File: src/rtl/issue_unit_pkg.sv
// Shared constants for the issue unit: default unit latencies, CDB
// reservation depth and the 2-bit encoding of the granted unit.
package issue_unit_pkg;

    localparam int INT_LAT_DEF    = 1;
    localparam int LS_LAT_DEF     = 1;
    localparam int MUL_LAT_DEF    = 4;
    localparam int DIV_LAT_DEF    = 7;
    localparam int SLOT_DEPTH_DEF = 7;
    localparam int NUM_UNITS      = 4;

    // Encoding doubles as the bit index of each unit in the grant vector.
    typedef enum logic [1:0] {
        UNIT_INT = 2'b00,
        UNIT_LS  = 2'b01,
        UNIT_MUL = 2'b10,
        UNIT_DIV = 2'b11
    } unit_e;

    // Width needed to carry a latency value 0..depth.
    function automatic int lat_width(input int depth);
        return (depth < 2) ? 1 : $clog2(depth + 1);
    endfunction

endpackage

File: src/rtl/iu_cdb_slot_reg.sv
// CDB reservation shift register. Bit k set means the CDB is already
// claimed k+1 cycles from now. Queries report whether the CDB cycle a
// given latency would land on is free; a mark claims that cycle.
module iu_cdb_slot_reg
    import issue_unit_pkg::*;
#(
    parameter int SLOT_DEPTH = SLOT_DEPTH_DEF,
    parameter int LAT_W      = lat_width(SLOT_DEPTH_DEF),
    parameter int NQ         = NUM_UNITS
) (
    input  logic                       clk,
    input  logic                       reset,
    input  logic [NQ-1:0][LAT_W-1:0]   query_lat_i,
    output logic [NQ-1:0]              query_free_o,
    input  logic                       mark_en_i,
    input  logic [LAT_W-1:0]           mark_lat_i
);

    logic [SLOT_DEPTH-1:0] slot_q;
    logic [SLOT_DEPTH-1:0] slot_d;

    genvar gi;

    // One lookup per query port: latency L checks slot L-1.
    generate
        for (gi = 0; gi < NQ; gi++) begin : g_query
            logic free_b;
            // Select the slot bit matching this query's latency.
            always_comb begin
                free_b = 1'b1;
                for (int k = 0; k < SLOT_DEPTH; k++) begin
                    if (int'(query_lat_i[gi]) == k + 1) begin
                        free_b = ~slot_q[k];
                    end
                end
            end
            assign query_free_o[gi] = free_b;
        end
    endgenerate

    // Next state: shift toward slot 0 and add the new mark. The mark is
    // placed one position lower (L-2) because the register advances as it
    // is written. Latency-1 results never need a mark.
    generate
        for (gi = 0; gi < SLOT_DEPTH; gi++) begin : g_shift
            logic mark_hit;
            assign mark_hit = mark_en_i && (int'(mark_lat_i) == gi + 2);
            if (gi == SLOT_DEPTH - 1) begin : g_top
                assign slot_d[gi] = mark_hit;
            end else begin : g_mid
                assign slot_d[gi] = slot_q[gi+1] | mark_hit;
            end
        end
    endgenerate

    // Reservation register; reset discards all outstanding claims.
    always_ff @(posedge clk) begin
        if (reset) begin
            slot_q <= '0;
        end else begin
            slot_q <= slot_d;
        end
    end

endmodule

File: src/rtl/issue_unit.sv
// Single-issue scheduler: picks at most one ready issue queue per cycle,
// honouring CDB slot availability and divider occupancy.
module issue_unit
    import issue_unit_pkg::*;
#(
    parameter int INT_LAT    = INT_LAT_DEF,
    parameter int LS_LAT     = LS_LAT_DEF,
    parameter int MUL_LAT    = MUL_LAT_DEF,
    parameter int DIV_LAT    = DIV_LAT_DEF,
    parameter int SLOT_DEPTH = SLOT_DEPTH_DEF  // must cover the largest latency
) (
    input  logic       clk,
    input  logic       reset,
    input  logic       iq_int_rdy,
    input  logic       iq_ls_rdy,
    input  logic       iq_mul_rdy,
    input  logic       iq_div_rdy,
    input  logic       cdb_flush,
    output logic       iu_int_r_en,
    output logic       iu_ls_r_en,
    output logic       iu_mul_r_en,
    output logic       iu_div_r_en,
    output logic       iu_issue_valid,
    output logic [1:0] iu_issue_unit,
    output logic       iu_div_busy
);

    localparam int LAT_W = lat_width(SLOT_DEPTH);
    localparam int CNT_W = lat_width(DIV_LAT);

    logic [NUM_UNITS-1:0][LAT_W-1:0] query_lat;
    logic [NUM_UNITS-1:0]            query_free;
    logic [CNT_W-1:0]                div_cnt_q, div_cnt_d;
    logic                            favor_ls_q, favor_ls_d;
    logic                            elig_int, elig_ls, elig_mul, elig_div;
    logic [NUM_UNITS-1:0]            grant;
    unit_e                           unit_sel;
    logic [LAT_W-1:0]                mark_lat;

    // Query ports indexed by unit encoding.
    assign query_lat[UNIT_INT] = LAT_W'(INT_LAT);
    assign query_lat[UNIT_LS]  = LAT_W'(LS_LAT);
    assign query_lat[UNIT_MUL] = LAT_W'(MUL_LAT);
    assign query_lat[UNIT_DIV] = LAT_W'(DIV_LAT);

    iu_cdb_slot_reg #(
        .SLOT_DEPTH (SLOT_DEPTH),
        .LAT_W      (LAT_W),
        .NQ         (NUM_UNITS)
    ) u_slots (
        .clk          (clk),
        .reset        (reset),
        .query_lat_i  (query_lat),
        .query_free_o (query_free),
        .mark_en_i    (iu_issue_valid),
        .mark_lat_i   (mark_lat)
    );

    assign elig_int = iq_int_rdy & query_free[UNIT_INT];
    assign elig_ls  = iq_ls_rdy  & query_free[UNIT_LS];
    assign elig_mul = iq_mul_rdy & query_free[UNIT_MUL];
    assign elig_div = iq_div_rdy & query_free[UNIT_DIV] & (div_cnt_q == '0);

    // Fixed priority div > mul, round-robin between int and ls; nothing
    // issues during reset or a flush cycle.
    always_comb begin
        grant    = '0;
        unit_sel = UNIT_INT;
        if (!(reset || cdb_flush)) begin
            if (elig_div) begin
                unit_sel = UNIT_DIV;
            end else if (elig_mul) begin
                unit_sel = UNIT_MUL;
            end else if (elig_int && elig_ls) begin
                unit_sel = favor_ls_q ? UNIT_LS : UNIT_INT;
            end else if (elig_ls) begin
                unit_sel = UNIT_LS;
            end else begin
                unit_sel = UNIT_INT;
            end
            if (elig_div || elig_mul || elig_int || elig_ls) begin
                grant[unit_sel] = 1'b1;
            end
        end
    end

    // Latency of the granted unit, used to claim its CDB cycle.
    always_comb begin
        mark_lat = '0;
        case (unit_sel)
            UNIT_INT: mark_lat = LAT_W'(INT_LAT);
            UNIT_LS:  mark_lat = LAT_W'(LS_LAT);
            UNIT_MUL: mark_lat = LAT_W'(MUL_LAT);
            UNIT_DIV: mark_lat = LAT_W'(DIV_LAT);
            default:  mark_lat = '0;
        endcase
    end

    assign iu_int_r_en    = grant[UNIT_INT];
    assign iu_ls_r_en     = grant[UNIT_LS];
    assign iu_mul_r_en    = grant[UNIT_MUL];
    assign iu_div_r_en    = grant[UNIT_DIV];
    assign iu_issue_valid = |grant;
    assign iu_issue_unit  = iu_issue_valid ? unit_sel : UNIT_INT;
    assign iu_div_busy    = (div_cnt_q != '0) & ~reset;

    // Divider occupancy countdown and int/ls fairness pointer next state.
    always_comb begin
        div_cnt_d  = div_cnt_q;
        favor_ls_d = favor_ls_q;
        if (grant[UNIT_DIV]) begin
            div_cnt_d = CNT_W'(DIV_LAT - 1);
        end else if (div_cnt_q != '0) begin
            div_cnt_d = div_cnt_q - 1'b1;
        end
        if (grant[UNIT_INT]) begin
            favor_ls_d = 1'b1;
        end else if (grant[UNIT_LS]) begin
            favor_ls_d = 1'b0;
        end
    end

    // Scheduler state; flush leaves it alone, reset clears it.
    always_ff @(posedge clk) begin
        if (reset) begin
            div_cnt_q  <= '0;
            favor_ls_q <= 1'b0;
        end else begin
            div_cnt_q  <= div_cnt_d;
            favor_ls_q <= favor_ls_d;
        end
    end

endmodule

File: config.mk
export PLATFORM = asap7
export DESIGN_NAME = issue_unit
export DESIGN_NICKNAME = d
export VERILOG_FILES = /design/src/rtl/issue_unit_pkg.sv /design/src/rtl/iu_cdb_slot_reg.sv /design/src/rtl/issue_unit.sv
export SDC_FILE = /design/constraint.sdc
export NUM_CORES = 1
export LEC_CHECK = 0
export BUFFER_PORTS_ARGS = -buffer_cell BUFx2_ASAP7_75t_R
export CAP_MARGIN = 10
export CORE_AREA = 1 1 5.1 5.3
export CORNER = TC
export DETAILED_ROUTE_END_ITERATION = 8
export DIE_AREA = 0 0 6.1 6.3
export PLACE_DENSITY = 0.66
export SLEW_MARGIN = 0
export SYNTH_ARGS = -nofsm -noshare
export SYNTH_HDL_FRONTEND = slang
export SYNTH_SLANG_ARGS = --single-unit
File: constraint.sdc
# times in ps, capacitances in fF
create_clock -name clk -period 164 [get_ports clk]
set_input_delay 16.4 -clock clk [delete_from_list [all_inputs] [get_ports clk]]
set_output_delay 16.4 -clock clk [all_outputs]
set_load 3 [all_outputs]
==> metrics.cfg, run 1 <==
[timing]
rsz0062_at_grt = yes
finClkSkew_ps = 2.190
hold_ws_ps = 10.77
maxSlewViolCount = 0
timing.final.ws_setup_ps = -66.28
period_minus_slack_ps = 230.3
fin_crit_sh = 1.404
max-slew-margin-rel = 0.8347
fmax_mhz = 4343
finalSetupTns_ps = -480.1
setup_violations = 10
tightest_slew_ps = 52.91
hold_viol_final = 0

[routing]
drtPass1Iterations = 2
drt_iter0_drc = 2
antenna_left = 0
vias = 528
wire_per_inst_um = 1.191
drt-total-wl_um = 131
vias_per_cell = 4.800
drc = 0

[placed_design]
dp_slack_ps = -23.16
portBuffers = 14
dp_hpwl_um = 98.40
gp_congestion = 0.4689
dpl.cell_count = 99

[synth]
synth_fp_nets = 53
yosysSeqAreaShare = 0.4577
syn_area_sq_um = 6.371
yosys_warnings = 1
synth.largest_area_cell = DFFHQNx1
synth.top_cell.area_share = 0.4577
synthTopCellsByArea = DFFHQNx1, NOR2x1, AND2x2, OA21x2, OR2x2
ys_types = 17
syn_inst = 46
synth.ff_latch_count = 10
synth_area_per_cell_sq_um = 0.1385

[cells_and_area]
drive_above_1_share = 0.6375
antenna_cells = 0
num-fill-cells = 94
layout.nets = 88
stdcell_count = 110
area_delta_synth_final_pct = 64.09

[critical_path]
path_cells = AND4x2 -> BUFx3 -> AND2x2 -> BUFx2
max_stage_delay_ps = 57
cp_max_fo = 4
start_kind = register
crit_required_ps = 148
crit_arrival_ps = 214
worstSetupPathType = register to output pin
cpMaxStageDelayCell = DFFHQNx1
worst_setup_path_end_kind = output pin

[power]
ir_worst_vdd_mv = 5.209
p_leak_nw = 10.40
power_density_nw_per_um2 = 18830

[die]
start_util = 0.3884
die_area_sq_um = 38.43
die_width_um = 6.100
ios = 15
die_y_um = 6.300
fp-row-count = 15
coreArea_sq_um = 16.40

[cts]
clk_latency_ps = 40
cts_tree = built
clock_path_buffers = 2
htree_num_levels = 1
numCtsBuffers = 3
clkSlewWorstSetupHoldPaths_ps = 21
cts_sinks = 10
ctsRootBufferMaster = BUFx2

[global_routing]
grt_pass1_wl_um = 218
grt_usage = 0.04713
grt_overflow_total = 0
grt_pass1_vias = 530
grt_max_degree = 7

[run_status]
violations = negative setup slack
status = finished, violations left

[run]
drv_cap = 0

[min_path]
hold_path.class = input port to register

## where the power goes
group / switching, mW / total [mW] / internal (mW)
combinational: 0.0253 / 0.0595 / 0.0342
sequential: 0.00233 / 0.0813 / 0.0790
clock: 0.0263 / 0.0561 / 0.0298
## cell usage after synthesis
master and number:
DFFHQNx1 10, NOR2x1 8, AND2x2 6, INVx1 4, OA21x2 3, OR2x2 3
NAND2x1 2, AND4x1 1, AO21x1 1, AO22x1 1, AO32x1 1, AOI211x1 1
AOI221x1 1, BUFx6f 1, OA211x2 1, OAI21x1 1, OR5x1 1
## through the flow
stage	area (sq um)	total power, mW	utilization
6_report	10.45	0.1968	0.6373
5_1_grt	10.45	0.2030	0.6373
4_1_cts	9.987	0.1919	0.6089
3_5_place_dp	9.069	0.1287	0.5529
3_3_place_gp	9.069	0.1285	0.5529
2_1_floorplan	6.386	0.1106	-
## path summary, 6_finish.rpt
kind | start | to | slack (ps) | cells after the start
max | div_cnt_q[0] | iu_div_r_en | -66 | 4
min | reset | u_slots.slot_q[1] | 11 | 3
max reg2reg | div_cnt_q[0] | favor_ls_q | -21 | 4
min reg2reg | u_slots.slot_q[5] | u_slots.slot_q[4] | 47 | 1
## registers in the layout, summed over array words and instances, names as in the netlist
register,count
div_cnt_q,3
u_slots.slot_q,6
favor_ls_q,1
## logic make-up (layout without fill, tap and decap cells)
group	count (synthesis)	in the layout	share of synthesized area
simple gates	21	21	0.2952
buf+inv	5	39	0.05034
compound gates	10	10	0.1968
flops	10	10	0.4577
## placed cells by master, fill, tap and decap left out, types with 3 or more instances in the layout
cell      instances
DFFHQNx1         10
BUFx6f            5
OA21x2            3
BUFx3            18
INVx1             4
NOR2x1            7
AND2x2            6
OR2x2             3
BUFx2            11
## metal layers
layer  GRT usage  wire length (um)  vias to the layer above
M7             0                 0                        -
M6             0                 0                        0
M5       0.03591                 8                        0
M4       0.02179                11                       12
M3       0.07893                60                       27
M2       0.09836                51                      267
M1             -                 -                      222
## cell type report
type | count | area (sq um) | share of cell area
clock buffers | 4 | 0.3353 | 0.03208
inverters | 4 | 0.1750 | 0.01674
repair buffers | 31 | 2.887 | 0.2761
well taps | 30 | 0.8748 | 0.08368
multi-input cells | 31 | 3.266 | 0.3124
flip-flops and latches | 10 | 2.916 | 0.2789
## timing repair
item	in CTS	in global routing
pin swaps	5	5
gates resized for setup	7	5
setup buffers	4	4
endpoints found under the setup margin	10	11
hold buffers	0	0
## critical path: cells and delay by family, from the launching register on
kind | cells | cell delay [ps]
and+or+nand+nor | 2 | 68
buffers and inverters | 2 | 48
DFF | 1 | 57
No activity file was read; power rests on OpenSTA's default activity.
==> run 2: changes to the inputs <==
Settings changed: CORE_AREA 1 1 5.1 5.3 to not set, CORE_MARGIN set to 1, CORE_UTILIZATION set to 50, DIE_AREA 0 0 6.1 6.3 to not set, PLACE_DENSITY 0.66 to 0.76, SYNTH_HIERARCHICAL set to 1, SYNTH_MINIMUM_KEEP_SIZE set to 0.
==> run 2 against run 1 <==
Net effect: critical endpoint is now iu_issue_unit[0]; sequential power decreased by 3.7%; clock skew rose by 0.46 ps; sequential share of layout area down 14 points; largest power group is now combinational cells; synthesized area is 100% higher; non-clock buffer count rose by 16; the flow still finishes with violations (negative setup slack); global-route usage is 2.8 points higher; setup slack got worse by 57 ps; highest routed layer unchanged; fmax fell by 20%; cell count grew 110%; clock power rose by 2%; total power grew 16%.
==> metrics.cfg, run 2 <==
[cells_and_area]
stdcell_count = 227
reg.largest.list = u_slots/slot_q x6, div_cnt_q x3, favor_ls_q x1
layout.nets = 199
stdcell_area_sq_um = 20.37
top_register = u_slots/slot_q
drive_above_1_share = 0.4398
largest_register_ffs = 6
num-fill-cells = 112
area_delta_synth_final_pct = 59.29
antenna_cells = 0
final_cell_mix = BUFx3, TIEHIx1, TIELOx1
final_common_cell = BUFx3

[global_routing]
global_route.usage.m4 = 0.02671
grt_pass1_vias = 1143
grt_usage = 0.07532
busiest_layer = M3
grtUsagem2 = 0.1346
grt.m3_usage = 0.1869
grt_pass1_wl_um = 476
grt_overflow_total = 0
grt_max_degree = 7

[routing]
vias = 1171
wire_per_inst_um = 1.357
drc = 0
antenna_left = 0
drtPass1Iterations = 2
drt_iter0_drc = 1
drt-total-wl_um = 308
vias_per_cell = 5.159

[critical_path]
cp_max_fo = 3
worst_setup_path_end_kind = output pin
start_kind = register
timing.rr.end = u_slots/slot_q[2]
worstSetupPathType = register to output pin
reg2reg_from = u_slots/slot_q[0]
rr_worst_depth = 10
crit_arrival_ps = 271
crit_required_ps = 148
endpoint = iu_issue_unit[0]
crit_start = u_slots/slot_q[0]
rrSetupSlack_ps = -119

[power]
power.share.sequential = 0.343
power_density_nw_per_um2 = 11210
p_leak_nw = 18.89
switchingPower_mw = 0.07377
p_clk_frac = 0.250
power.internal_mw = 0.1545
p_comb_frac = 0.407
switching_share = 0.3232
ir_worst_vdd_mv = 8.076

[cts]
numCtsBuffers = 3
clk_latency_ps = 41
ctsRootBufferMaster = BUFx2
cts_sinks = 10
htree_num_levels = 1
cts_tree = built
clock_path_buffers = 2
clkSlewWorstSetupHoldPaths_ps = 22

[die]
ios = 15
die_y_um = 7.057
die_area_sq_um = 49.80
fp-row-count = 18
start_util = 0.5239
die_width_um = 7.057
coreArea_sq_um = 24.41

[timing]
tightest_slew_ps = 55.46
maxSlewViolCount = 0
setup_violations = 17
finClkSkew_ps = 2.647
finalSetupTns_ps = -1574
max-slew-margin-rel = 0.8267
fin_crit_sh = 1.754
period_minus_slack_ps = 287.6
fmax_mhz = 3477
timing.final.ws_setup_ps = -123.6
rsz0062_at_grt = yes
hold_viol_final = 0

[synth]
synth_area_per_cell_sq_um = 0.1184
synth_compound_area_frac = 0.3409
ys.flop_type = DFFHQNx1
synth.ff_latch_count = 10
yosys_warnings = 33
syn_inst = 108
synth_comb_area_leader = compound AO/OA/AOI/OAI gates
synth-xor-area-share = 0
synthTopCellsByArea = DFFHQNx1, AO211x2, AND2x2, AOI21x1, INVx1
synth.top_cell.area_share = 0.2281
synth.largest_area_cell = DFFHQNx1
yosysSeqAreaShare = 0.2281
yosysMostFrequentCell = INVx1
ys_async_sr_fraction = 0
ys_top_cells_by_count = INVx1, AND2x2, DFFHQNx1, AOI21x1, NOR2x1
yosys.area_share.simple = 0.3227
ys_types = 25
syn_area_sq_um = 12.79
synthAdderAreaFrac = 0

[placed_design]
gp_congestion = 0.5008
dpl.cell_count = 209
place_area_sq_um = 17.96
dp_hpwl_um = 202.1
portBuffers = 14

[run_status]
violations = negative setup slack
status = finished, violations left

[min_path]
hold_path.class = input port to register

[run]
drv_cap = 0

-- run 2: timing repair --
item                                    CTS  global route
setup buffers                            11             6
pin swaps                                24            12
endpoints found under the setup margin   17            17
hold buffers                              0             0
resized for setup                        24             2
-- run 2: power by group through the flow --
stage,sequential (mW),clock [mW],combinational (mW)
floorplan,0.0818,0,0.0502
global placement,0.0814,0,0.0691
detailed placement,0.0815,0,0.0695
CTS,0.0780,0.0570,0.0870
global route,0.0784,0.0594,0.0966
finish,0.0783,0.0571,0.0929
-- run 2: how the worst min path moves through the flow --
| stage | start | to | slack, ps | cells after the start |
|---|---|---|---|---|
| 2_1_floorplan | reset | u_slots/slot_q[0] | 11 | 1 |
| 3_3_place_gp | u_slots/slot_q[1] | u_slots/slot_q[0] | 55 | 1 |
| 3_5_place_dp | u_slots/slot_q[1] | u_slots/slot_q[0] | 55 | 1 |
| 4_1_cts | cdb_flush | div_cnt_q[2] | 24 | 4 |
| 5_1_grt | reset | u_slots/slot_q[2] | 25 | 4 |
| 6_report | reset | u_slots/slot_q[4] | 26 | 4 |
-- run 2: final cells by class --
class / instances / area (sq um) / share of cell area
clock buffer: 4 / 0.3353 / 0.01646
inverter: 18 / 0.8165 / 0.04009
multi-input combinational: 72 / 8.952 / 0.4395
sequential: 10 / 2.916 / 0.1432
tap: 36 / 1.050 / 0.05154
tie: 40 / 1.750 / 0.08590
timing repair buffer: 47 / 4.549 / 0.2233
-- run 2: metal layers --
layer,vias to the layer above,wire length [um]
M5,0,6
M2,604,96
M7,-,0
M1,498,-
M3,54,182
M4,15,22
M6,0,0
-- run 2: kinds of logic after synthesis --
logic type | after synthesis
other | 2
AND/OR/NAND/NOR | 43
flip-flops | 10
buffers and inverters | 24
AO/OA/AOI/OAI | 29
-- run 2: worst max-delay path, cell delays in order (launching register included) --
cell and delay (ps):
DFFHQNx1 65, NOR2x1 18, AOI21x1 11, AO32x1 37, AND3x4 34, OR3x1 31, AOI21x1 13, BUFx3 21
-- run 2: stage by stage --
step / util / hold slack (ps) / total power [mW] / setup slack [ps]
2_1_floorplan: - / 11.11 / 0.1320 / -134.7
3_3_place_gp: 0.7360 / 54.99 / 0.1506 / -94.31
3_5_place_dp: 0.7360 / 54.99 / 0.1511 / -97.61
4_1_cts: 0.8172 / 24.37 / 0.2220 / -121.2
5_1_grt: 0.8345 / 25.31 / 0.2345 / -131.1
6_report: 0.8345 / 25.69 / 0.2283 / -123.6
==> run 3: changes to the inputs <==
Settings changed: ABC_AREA set to 1, PLACE_DENSITY 0.76 to 0.84.
==> run 3 against run 2 <==
Net effect: the flow still finishes with violations (negative setup slack); flip-flop and latch count unchanged; fmax rose by 1.5%; critical path depth rose by 3; hold slack worse by 14 ps; sequential power increased by 0.6%; global-route usage fell by 0.62 points; clock skew up 0.38 ps; core utilization fell by 6.4 points; synthesized area increased by 25%.
==> metrics.cfg, run 3 <==
[run_status]
status = finished, violations left
violations = negative setup slack

[synth]
yosysSeqAreaShare = 0.1832
synthTopCellsByArea = DFFHQNx1, AOI21x1, NOR2x1, NAND2x1, NAND2x2
syn_inst = 149
ys.flop_type = DFFHQNx1
yosysMostFrequentCell = NOR2x1
syn_area_sq_um = 15.92
ys_async_sr_fraction = 0
ys_types = 23
synth.largest_area_cell = DFFHQNx1
ys_top_cells_by_count = NOR2x1, NAND2x1, AOI21x1, INVx1, DFFHQNx1
yosys_warnings = 33
synth.top_cell.area_share = 0.1832
synth_area_per_cell_sq_um = 0.1069
synth.ff_latch_count = 10

[placed_design]
portBuffers = 14
dp_hpwl_um = 238.5
gp_congestion = 0.4947

[cts]
clkSlewWorstSetupHoldPaths_ps = 23
ctsRootBufferMaster = BUFx2
numCtsBuffers = 3
cts_tree = built
htree_num_levels = 1
cts_sinks = 10
clock_path_buffers = 2
clk_latency_ps = 41

[power]
p_leak_nw = 23.77
power.internal_mw = 0.1666
power.share.sequential = 0.301
power_density_nw_per_um2 = 11200
switchingPower_mw = 0.09510
switching_share = 0.3634
p_comb_frac = 0.479
p_clk_frac = 0.220
ir_worst_vdd_mv = 5.685
total_power_mw = 0.2617

[timing]
fmax_mhz = 3531
timing.final.ws_setup_ps = -119.2
fin_crit_sh = 1.727
hold_viol_final = 0
maxSlewViolCount = 0
max-slew-margin-rel = 0.8070
period_minus_slack_ps = 283.2
tightest_slew_ps = 61.77
finClkSkew_ps = 3.029
rsz0062_at_grt = yes
setup_violations = 18
hold_ws_ps = 11.69

[cells_and_area]
largest_register_ffs = 6
drive_above_1_share = 0.4126
reg.largest.list = u_slots/slot_q x6, div_cnt_q x3, favor_ls_q x1
layout.nets = 231
final_cell_mix = BUFx3, NOR2x1, TIEHIx1
top_register = u_slots/slot_q
antenna_cells = 0
num-fill-cells = 147
area_delta_synth_final_pct = 46.80
final_common_cell = BUFx3

[die]
start_util = 0.5250
ios = 15
die_width_um = 7.642
fp-row-count = 20
die_area_sq_um = 58.40
coreArea_sq_um = 30.33
die_y_um = 7.642

[routing]
drt-total-wl_um = 305
vias = 1249
drc = 0
wire_per_inst_um = 1.160
drtPass1Iterations = 2
drt_iter0_drc = 4
antenna_left = 0
vias_per_cell = 4.749

[global_routing]
grt_pass1_vias = 1335
grt_usage = 0.06911
grt_pass1_wl_um = 522
grt_overflow_total = 0
grt_max_degree = 9

[critical_path]
crit_buf_inv = 3
crit_required_ps = 148
worst_setup_path_end_kind = output pin
reg2reg_from = u_slots/slot_q[3]
start_kind = register
crit_start = u_slots/slot_q[0]
crit_arrival_ps = 267
path_cells = INVx1 -> AOI21x1 -> NAND2x1 -> NAND2x2 -> NAND2x2 -> INVx2 -> OAI21x1 -> OR3x1 -> NAND2x1 -> BUFx3
max_stage_delay_ps = 63
cpMaxStageDelayCell = DFFHQNx1
worstSetupPathType = register to output pin
cp_max_fo = 3
critPathTopFamily = simple AND/OR/NAND/NOR gates

[min_path]
hold_path.class = input port to register
worstHoldStart = reset

[run]
drv_cap = 0

[run 3: area by class of cell]
type | instances | area [sq um] | share of cell area
sequential | 10 | 2.916 | 0.1248
clock buffer | 4 | 0.3353 | 0.01435
timing repair buffer | 50 | 5.161 | 0.2208
tap | 40 | 1.166 | 0.04991
inverter | 28 | 1.575 | 0.06737
tie | 34 | 1.487 | 0.06363
multi-input combinational | 97 | 10.73 | 0.4591
[run 3: cells by family (layout without fill, tap and decap cells)]
| kind of cell | Yosys count | in the layout | synth area share |
|---|---|---|---|
| compound gates | 31 | 31 | 0.2189 |
| buf+inv | 40 | 82 | 0.1758 |
| flops | 10 | 10 | 0.1832 |
| other cells | 2 | 34 | 0.005495 |
| simple gates | 66 | 66 | 0.4167 |
[run 3: worst paths after layout]
| path | end | slack (ps) | depth (start not counted) |
|---|---|---|---|
| setup / recovery | iu_issue_unit[0] | -119 | 10 |
| setup reg to reg | u_slots/slot_q[3] | -108 | 12 |
| hold reg to reg | u_slots/slot_q[3] | 54 | 1 |
| hold / removal | favor_ls_q | 12 | 3 |
[run 3: metrics by stage]
step | std cells | cell area [sq um] | TNS (ps) | util | worst slack (ps)
6_report | 263 | 23.37 | -1581 | 0.7707 | -119.2
2_1_floorplan | 181 | 17.74 | -1246 | - | -135.2
3_3_place_gp | 248 | 20.75 | -1176 | 0.6841 | -99.15
3_5_place_dp | 248 | 20.75 | -1227 | 0.6841 | -103.1
4_1_cts | 261 | 22.95 | -1637 | 0.7567 | -124.0
5_1_grt | 263 | 23.37 | -1725 | 0.7707 | -127.6
[run 3: metal layers]
metal  routed length (um)  global-route usage  up-vias  part of all wire
M3                    180              0.1748       51              0.59
M1                      -                   -      557                 -
M4                     16             0.01484       11             0.052
M6                      0                   0        0                 0
M5                     12             0.02092        0             0.039
M2                     96              0.1184      630              0.31
M7                      0                   0        -                 0
[run 3: worst register-to-register path, delay by kind of cell, from the launching register on]
family | cells | stage delay (ps)
compound gates | 2 | 33
buf+inv | 2 | 19
flops | 1 | 64
simple gates | 8 | 146
[run 3: what timing repair did]
action                                  CTS  global route
resized for setup                        31             3
setup buffers                            11             3
hold buffers                              0             0
endpoints found under the setup margin   17            18
pin swaps                                14            15
[run 3: power by group through the flow]
stage | sequential [mW] | clock (mW) | combinational [mW]
detailed placement | 0.0828 | 0 | 0.0967
floorplan | 0.0826 | 0 | 0.0724
finish | 0.0788 | 0.0575 | 0.125
global route | 0.0788 | 0.0606 | 0.130
CTS | 0.0792 | 0.0577 | 0.117
global placement | 0.0827 | 0 | 0.0952
